==> src/rtl/cycle_uart_out_if.sv <==
// cycle_uart_out_if: word write port and FIFO status between the core and the UART transmitter
interface cycle_uart_out_if #(
  parameter int WORD_SIZE = 32
) ();
  logic                 write_req;
  logic [WORD_SIZE-1:0] data_in;
  logic                 full;
  logic                 empty;
  modport master (output write_req, data_in, input full, empty);
  modport slave (input write_req, data_in, output full, empty);
endinterface

==> src/rtl/cycle_uart_out.sv <==
// cycle_uart_out: buffers words in a circular FIFO and sends each one, least-significant part first, as 8N1 UART frames
module cycle_uart_out #(
  parameter int WORD_SIZE    = 32,
  parameter int WORD_PART    = 8,
  parameter int MEM_SIZE     = 64,
  parameter int CLKS_PER_BIT = 1736
) (
  input  logic            clock,
  input  logic            reset,
  cycle_uart_out_if.slave bus,
  output logic            sig,
  output logic            busy
);
  localparam int PARTS = WORD_SIZE / WORD_PART;
  localparam int AW = $clog2(MEM_SIZE);
  localparam int CW = CLKS_PER_BIT > 1 ? $clog2(CLKS_PER_BIT) : 1;
  localparam int BW = WORD_PART > 1 ? $clog2(WORD_PART) : 1;
  localparam int PW = PARTS > 1 ? $clog2(PARTS) : 1;
  localparam logic [CW-1:0] BAUD_MAX = CW'(CLKS_PER_BIT - 1);
  localparam logic [BW-1:0] BIT_MAX = BW'(WORD_PART - 1);
  localparam logic [PW-1:0] PART_MAX = PW'(PARTS - 1);
  localparam logic [AW:0] DEPTH = (AW + 1)'(MEM_SIZE);
  typedef enum logic [2:0] {IDLE, LOAD, START, DATA, STOP} state_t;
  state_t               state, state_nxt;
  logic [WORD_SIZE-1:0] mem [MEM_SIZE];
  logic [AW-1:0]        wr_ptr, rd_ptr;
  logic [AW:0]          count;
  logic [WORD_SIZE-1:0] shreg;
  logic [WORD_PART-1:0] cur_part;
  logic [CW-1:0]        baud_cnt;
  logic [BW-1:0]        bit_idx, bit_nxt;
  logic [PW-1:0]        part_idx;
  logic                 full_q, empty_q;
  logic                 baud_done, last_part, have_word, push, pop, next_part;

  assign bus.full = full_q;
  assign bus.empty = empty_q;
  assign cur_part = shreg[WORD_PART-1:0];

  // The FSM looks at the live count rather than the registered flag so a word
  // written into an idle transmitter is popped on the very next edge.
  always_comb begin
    baud_done = baud_cnt == BAUD_MAX;
    last_part = part_idx == PART_MAX;
    have_word = count != '0;
    push = bus.write_req && count != DEPTH;
    next_part = state == STOP && baud_done && !last_part;
    bit_nxt = state == DATA ? bit_idx + BW'(baud_done) : '0;
    state_nxt = state;
    case (state)
      IDLE:    state_nxt = have_word ? LOAD : IDLE;
      LOAD:    state_nxt = START;
      START:   state_nxt = baud_done ? DATA : START;
      DATA:    state_nxt = (baud_done && bit_idx == BIT_MAX) ? STOP : DATA;
      STOP:    state_nxt = !baud_done ? STOP : !last_part ? START : have_word ? LOAD : IDLE;
      default: state_nxt = IDLE;
    endcase
    pop = state_nxt == LOAD;
  end

  always_ff @(posedge clock)
    if (push) mem[wr_ptr] <= bus.data_in;

  // Full is judged on the count before any same-cycle pop, so a collision at full drops the write.
  always_ff @(posedge clock or negedge reset)
    if (!reset) begin
      wr_ptr  <= '0;
      rd_ptr  <= '0;
      count   <= '0;
      full_q  <= 1'b0;
      empty_q <= 1'b1;
    end else begin
      wr_ptr  <= wr_ptr + AW'(push);
      rd_ptr  <= rd_ptr + AW'(pop);
      count   <= count + (AW + 1)'(push) - (AW + 1)'(pop);
      full_q  <= count == DEPTH;
      empty_q <= count == '0;
    end

  always_ff @(posedge clock or negedge reset)
    if (!reset) begin
      state    <= IDLE;
      baud_cnt <= '0;
      bit_idx  <= '0;
      part_idx <= '0;
      shreg    <= '0;
      sig      <= 1'b1;
      busy     <= 1'b0;
    end else begin
      state    <= state_nxt;
      baud_cnt <= (state_nxt != state || baud_done) ? '0 : baud_cnt + 1'b1;
      bit_idx  <= bit_nxt;
      part_idx <= pop ? '0 : part_idx + PW'(next_part);
      shreg    <= pop ? mem[rd_ptr] : next_part ? shreg >> WORD_PART : shreg;
      sig      <= state_nxt == START ? 1'b0 : state_nxt == DATA ? cur_part[bit_nxt] : 1'b1;
      busy     <= state_nxt == START ? 1'b1 : state_nxt == IDLE ? 1'b0 : busy;
    end
endmodule
==> src/flat_wrapper.sv <==
// flat-port wrapper written by rule: the top's interface ports become plain ports
module cycle_uart_out_flat 
#(
  parameter int WORD_SIZE    = 32,
  parameter int WORD_PART    = 8,
  parameter int MEM_SIZE     = 64,
  parameter int CLKS_PER_BIT = 1736
)
  (clock, reset, sig, busy, bus_write_req, bus_data_in, bus_full, bus_empty);
  cycle_uart_out_if #(.WORD_SIZE(WORD_SIZE)) bus_i ();
  input  logic clock;
  input  logic reset;
  output logic sig;
  output logic busy;
  input wire logic [$bits(bus_i.write_req)-1:0] bus_write_req;
  input wire logic [$bits(bus_i.data_in)-1:0] bus_data_in;
  output wire logic [$bits(bus_i.full)-1:0] bus_full;
  output wire logic [$bits(bus_i.empty)-1:0] bus_empty;
  assign bus_i.write_req = bus_write_req;
  assign bus_i.data_in = bus_data_in;
  assign bus_full = bus_i.full;
  assign bus_empty = bus_i.empty;
  cycle_uart_out #(.WORD_SIZE(WORD_SIZE), .WORD_PART(WORD_PART), .MEM_SIZE(MEM_SIZE), .CLKS_PER_BIT(CLKS_PER_BIT)) u_core (.clock(clock), .reset(reset), .bus(bus_i), .sig(sig), .busy(busy));
endmodule
==> config.mk <==
export PLATFORM = asap7
export DESIGN_NAME = cycle_uart_out_flat
export DESIGN_NICKNAME = d
export VERILOG_FILES = /design/src/rtl/cycle_uart_out_if.sv /design/src/rtl/cycle_uart_out.sv /design/src/flat_wrapper.sv
export SDC_FILE = /design/constraint.sdc
export NUM_CORES = 2
export LEC_CHECK = 0
export ABC_AREA = 1
export BUFFER_PORTS_ARGS = -buffer_cell BUFx2_ASAP7_75t_R
export CAP_MARGIN = 10
export CORE_MARGIN = 3
export CORE_UTILIZATION = 57
export CORNER = WC
export DETAILED_ROUTE_END_ITERATION = 10
export GPL_TIMING_DRIVEN = 0
export PLACE_DENSITY = 0.9
export SYNTH_ARGS = -nofsm -noshare
export SYNTH_HDL_FRONTEND = slang
export SYNTH_SLANG_ARGS = --single-unit
==> constraint.sdc <==
# times in ps, capacitances in fF
create_clock -name clock -period 675 [get_ports clock]
set_input_delay 101.25 -clock clock [delete_from_list [all_inputs] [get_ports clock]]
set_output_delay 101.25 -clock clock [all_outputs]
set_load 1 [all_outputs]
; After elaboration in Yosys (flattened, before gate mapping)
; Memory sizes are Yosys's and may differ from the RTL's.
; Index checks and enable logic that the tools add are counted.
; Widths: inputs -> output; s select.
[totals]
ram_bits = 2048
memories = 1
elab_cells = 65
register_bits = 74
out_inout_bits = 4
input_bits = 35
[mem_list]
columns = name, depth, word_bits, rd, rd_clocked_by_memory_dff, write_ports, line_no
row1 = u_core.mem, 64, 32, 1, 0, 1, cycle_uart_out.sv:25  ; logic [WORD_SIZE-1:0] mem [MEM_SIZE];
[classes]
n_lt_le_gt_ge = 1
eq_ne = 13
n_addsub = 7
n_reduce_logical = 12
muxes = 19
[op_table]
columns = op, n
row1 = $mux 32, 2
row2 = $pmux 3 s5, 1
row3 = $add 6x1->6, 2
row4 = $eq 3x2->1 const B, 4
row5 = $mux 3, 4
row6 = $add 11x1->11 const B, 1
row7 = $eq 11x11->1 const B, 1
row8 = $mux 11, 1
row9 = $mux 1, 9
row10 = $add 7x1->7, 1
row11 = $eq 7x7->1 const B, 1
row12 = $logic_not 7->1, 1
row13 = $ne 7x7->1 const B, 1
row14 = $reduce_bool 7->1, 1
row15 = $sub 7x1->7, 1
row16 = $eq 3x1->1 const B, 2
row17 = $eq 3x3->1 const B, 2
row18 = $logic_not 3->1, 2
row19 = $logic_and 1x1->1, 4
row20 = $lt 3x4->1 const B, 1
row21 = $reduce_bool 2->1, 2
row22 = $add 3x1->3, 1
row23 = $bmux 1 s3, 1
row24 = $ne 3x3->1, 1
row25 = other kinds (5), 5

; Logic depth before layout (Yosys ltp)
[logic_depth]
depth_word = 8
ltp_mapped = 18
mapped_depth_nobuf = 16

; Worst setup path before layout
; Ideal clock, no wire load.
[synth_path]
path_kind = flip-flop to flip-flop
startpoint = register u_core.baud_cnt[0]
endpoint = register u_core.count[6]
synth_period_minus_slack_ps = 756.2
t_arrival_ps = 721.9
stages_incl_launch_ff = 18
path_buffers = 2
slack_ps = -81.2
path_cell_list = DFFASRHQNx1 NOR2x1 NAND2x1 NOR2x1 NAND2x1 NAND2x1 NAND2x1 INVx2 BUFx3 BUFx3 NAND2x1 FAx1 INVx1 AND3x1 AND3x1 NAND2x1 OA21x2 XOR2x2
[synth_via]
elab_chain_cells = 6
[synth_rtl]
columns = element, line_no
row1 = start: declaration, cycle_uart_out.sv:30  ; logic [CW-1:0] baud_cnt;
row2 = start signal: assignment, cycle_uart_out.sv:91  ; baud_cnt <= (state_nxt != state || baud_done) ? '0 : baud_cnt + 1'b1;
row3 = $eq 11x11->1 (*), cycle_uart_out.sv:43  ; baud_done = baud_cnt == BAUD_MAX;
row4 = $logic_and 1x1->1, cycle_uart_out.sv:54  ; DATA: state_nxt = (baud_done && bit_idx == BIT_MAX) ? STOP : DATA;
row5 = $mux 3, cycle_uart_out.sv:54
row6 = $pmux 3 s5 (*), cycle_uart_out.sv:50  ; case (state)
row7 = $eq 3x1->1 (*), cycle_uart_out.sv:58  ; pop = state_nxt == LOAD;
row8 = $sub 7x1->7 (*), cycle_uart_out.sv:75  ; count <= count + (AW + 1)'(push) - (AW + 1)'(pop);
row9 = end signal: assignment, cycle_uart_out.sv:75
row10 = end: declaration, cycle_uart_out.sv:27  ; logic [AW:0] count;
; Every way passes the cells marked *; elsewhere a longest branch is shown, timed or not.
; A chain may end at the register's enable or synchronous reset.

; Worst setup path in the final report
[layout_path]
startpoint = register u_core.rd_ptr[3]
endpoint = register u_core.shreg[3]
[layout_via]
elab_chain_cells = 2
[layout_rtl]
columns = element, line_no
row1 = start: declaration, cycle_uart_out.sv:26  ; logic [AW-1:0] wr_ptr, rd_ptr;
row2 = start signal: assignment, cycle_uart_out.sv:74  ; rd_ptr <= rd_ptr + AW'(pop);
row3 = $mem_v2 64x32, -
row4 = $mux 32, cycle_uart_out.sv:94  ; shreg <= pop ? mem[rd_ptr] : next_part ? shreg >> WORD_PART : shreg;
row5 = end signal: assignment, cycle_uart_out.sv:94
row6 = end: declaration, cycle_uart_out.sv:28  ; logic [WORD_SIZE-1:0] shreg;
; No other way between the ends.

==> Flow_metrics.wiki <==
{| class="wikitable"
! Metric !! Value
|-
| Setup crit end kind || register
|-
| Number of nets with antenna violations after routing || 0
|-
| Number of cells on the worst reg-to-reg path || 8
|-
| Maximum achievable frequency || about 1.3 GHz
|-
| Crit path time final || roughly 740 ps
|-
| Wl on M2 || 13.4 mm
|-
| Violated checks || slew limit, setup timing
|-
| Sink count of the clock tree || 2,122
|-
| Number of rows in the core area || 187
|-
| Port Buffers || 32
|-
| Register-to-register path setup slack || -67 ps
|-
| Capture point of the critical path || u_core.shreg[3]
|-
| Max-slew violation count || 11
|-
| Seq pwr share || between 40% and 50%
|-
| Async S/R FF share, synth || 3.49%
|-
| M3 Track Usage GR || 39.7%
|-
| Pre-CTS worst setup slack || -123 ps
|-
| HPWL reported at the end of detailed placement || 49.8 mm
|-
| Total wire length after detailed routing || 71.5 mm
|-
| Horizontal die dimension || 56.8 µm
|-
| Slew headroom || -7.88%
|-
| Number of DRC violations after detailed routing || 0
|-
| Core footprint || approximately 2600 µm²
|-
| Most used DFF post-synth || DFFHQNx1_ASAP7_75t_R
|-
| Transition at the pin with the smallest max-transition slack || 345 ps
|-
| Relative contribution of combinational cells to total power || 27.6%
|-
| RD Place Congestion || 0.901
|-
| Final Worst Setup Slack || -67.0 ps
|-
| M4 demand-to-capacity share in global routing || between 20% and 30%
|-
| DRC violation total after the first TritonRoute iteration || 5,783
|-
| Total via count in the routed design || 135k
|-
| Clk root buf || BUFx16f_ASAP7_75t_R
|-
| Synthesis-stage register bit count || 2,122
|-
| Critical setup path kind || reg -> reg
|-
| CTS tree || done
|-
| First-pass DRT Iterations || 10
|-
| Clk pwr share || 22.9%
|-
| Depth of the CTS H-tree || 3
|-
| Clock Skew || 24.3 ps
|-
| Antenna diodes || 0
|-
| Total of max-cap violations || 0
|-
| Worst vdd rail ir drop || 0.00404 V
|-
| Syn Inst Count || around 12k
|-
| Vias per inst || 10.8
|-
| Path type of the worst min-delay path || in -> async
|-
| Initial standard-cell utilization of the core || between 50% and 60%
|-
| Average detailed-routed wire length per instance || approximately 5.7 µm
|-
| Number of global-route vias before repair || 106k
|-
| Global routing usage on M2 || 39.9%
|-
| Net switching fraction of the power || between 20% and 30%
|-
| Area overhead of the layout relative to synthesis || 6.24%
|-
| Distinct cells, synth || 39
|-
| Critical-path maximum fanout || 10
|-
| Syn Std Cell Area || 1470 µm²
|-
| Routed wire length on M4 || 18.4 mm
|-
| Pwr per Cell Area || between 7000 and 8000 nW/µm²
|-
| Launch point of the worst path || u_core.rd_ptr[3]
|-
| Most frequent cells in the layout || AO21x1_ASAP7_75t_R (2,246), DFFHQNx1_ASAP7_75t_R (2,048), NAND2x1_ASAP7_75t_R (1,818), OA21x2_ASAP7_75t_R (1,784), BUFx2_ASAP7_75t_R (983)
|-
| Total net switching power || 3350 µW
|-
| Clock-pin slew of the registers on the worst-case setup and hold paths || approximately 28 ps
|-
| Proportion of layout cells with a drive suffix above 1 || 29.1%
|-
| Worst EP required || 792 ps
|-
| YS warnings || 1
|-
| GRT Resource Usage Total || 25.0%
|-
| Reg2reg start || u_core.rd_ptr[3]
|-
| Unrepaired setup endpoints after global routing || yes
|-
| CTS buffer count || roughly 110
|-
| Status || complete, but fails checks
|-
| Critical path launch point type || register
|-
| Count of endpoints failing hold in the final timing report || 0
|-
| Buffer depth of the longest clock path || 3
|-
| Total length of routed M3 wires || 25.7 mm
|-
| Most Used Layer, Global Route || M2
|-
| Overall power || about 12,000 µW
|-
| Part of the Yosys area used for sequential elements || 42.5%
|-
| Die area || 3230 µm²
|-
| Period Utilization, post-route || 110%
|-
| Overflow left after global routing || 0
|-
| Reg2reg end || u_core.shreg[3]
|-
| Wire length of the first global-routing pass || 89.6 mm
|-
| Source-to-sink clock delay at the later pin of the worst-skew pair || 162 ps
|-
| Mean cell area of the mapped netlist || 0.128 µm²
|-
| Layout Nets || 11.8k
|-
| Total I/O pin count || 39
|-
| Most common library cell in the layout ignoring fill and taps || AO21x1_ASAP7_75t_R
|-
| Pleak || 21.7 µW
|-
| Setup violation total in the final timing report || 340
|-
| Post-layout utilization of the core || 61.0%
|-
| Cell-internal power || 8410 µW
|-
| WP data arrival || 859 ps
|-
| Vertical die dimension || 56.8 µm
|-
| Pin count of the biggest net entering global routing || 30
|}
[registers in the layout, summed over array words and instances, names as in the netlist]
register and flops:
u_core.rd_ptr 6, u_core.part_idx 2, u_core.sig 1, u_core.count 7, u_core.state 3, u_core.bus.full 1, u_core.busy 1, u_core.wr_ptr 6
u_core.shreg 32, u_core.baud_cnt 11, u_core.bus.empty 1, u_core.mem 2048, u_core.bit_idx 3
[cells by family after synthesis]
logic type / Yosys count / synth area share, %
AOI/OAI and AO/OA: 4712 / 31.6
xor gates and xnor gates: 23 / 0.251
other: 1 / 0.00297
and+or+nand+nor: 3002 / 18.3
DFF: 2122 / 42.5
adders and majority gates: 1 / 0.0139
buffers and inverters: 1688 / 7.41
[cell type report]
| type | count | area (µm²) |
|---|---|---|
| timing repair buffer | 67 | 5.63 |
| clock buffer | 173 | 59.6 |
| buffer | 1106 | 85.0 |
| inverter | 580 | 25.5 |
| fill | 11300 | 998 |
| sequential | 2122 | 625 |
| tap | 563 | 16.4 |
| tie | 74 | 3.24 |
| clock inverter | 39 | 5.29 |
| multi-input combinational | 7738 | 739 |
[what timing repair did]
item,4_1_cts,5_1_grt
setup buffers,16,11
pin swaps,3,6
gates resized for setup,47,40
endpoints found under the hold margin,22,0
endpoints found under the setup margin,841,65
hold buffers,4,0
[critical path: stages (launching register included)]
cell and delay (ps):
DFFASRHQNx1_ASAP7_75t_R 94, BUFx2_ASAP7_75t_R 59, INVx1_ASAP7_75t_R 53, BUFx2_ASAP7_75t_R 118, BUFx2_ASAP7_75t_R 139, AOI211x1_ASAP7_75t_R 76
OAI21x1_ASAP7_75t_R 42, NOR2x1_ASAP7_75t_R 49, OAI21x1_ASAP7_75t_R 34
[metal layers]
| layer | share of wire (%) | vias up |
|---|---|---|
| M7 | 1.7 | - |
| M5 | 13 | 2597 |
| M3 | 36 | 20500 |
| M1 | - | 38600 |
| M4 | 26 | 7322 |
| M2 | 19 | 65100 |
| M6 | 4.7 | 765 |
[power by group through the flow]
stage / clock network, µW / logic, µW / registers, µW
floorplan: 0 / 2740 / 5750
global placement: 0 / 3040 / 5870
detailed placement: 0 / 3100 / 5890
CTS: 2610 / 3140 / 5790
global route: 2700 / 3290 / 5850
finish: 2700 / 3260 / 5820
[synth_stat cells (74+ instances only)]
library cell,number,share of area (%)
AOI21x1_ASAP7_75t_R,189,1.5
OAI21x1_ASAP7_75t_R,321,2.5
NOR2x1_ASAP7_75t_R,659,3.9
DFFASRHQNx1_ASAP7_75t_R,74,1.9
NAND2x1_ASAP7_75t_R,1823,11
BUFx3_ASAP7_75t_R,124,0.74
OA21x2_ASAP7_75t_R,1784,12
AO21x1_ASAP7_75t_R,2246,13
DFFHQNx1_ASAP7_75t_R,2048,41
BUFx2_ASAP7_75t_R,969,4.8
OR3x1_ASAP7_75t_R,152,0.90
AND2x2_ASAP7_75t_R,180,1.1
OAI22x1_ASAP7_75t_R,82,0.81
INVx1_ASAP7_75t_R,577,1.7
[worst min-delay path by stage]
stage | start | end | slack (ps) | depth (start not counted)
CTS | bus_data_in[5] | u_core.mem[2][5] | 8 | 2
detailed placement | u_core.mem[63][26] | u_core.mem[63][26] | 94 | 2
global route | bus_data_in[5] | u_core.mem[2][5] | 15 | 2
finish | reset | u_core.bit_idx[1] | 30 | 5
floorplan | reset | u_core.bus.empty | 58 | 0
global placement | u_core.mem[63][16] | u_core.mem[63][16] | 93 | 2
[stage by stage]
stage | area, µm² | TNS [ps] | cells | hold slack (ps)
finish | 1560 | -3959 | 12500 | 30.1
global route | 1560 | -28.7 | 12500 | 15.3
CTS | 1560 | -7.52 | 12500 | 8.21
detailed placement | 1500 | -8814 | 12200 | 93.7
global placement | 1490 | -4873 | 12200 | 93.1
floorplan | 1480 | -58.4 | 11600 | 58.4
Note: power is estimated with default switching activity, not from simulation.
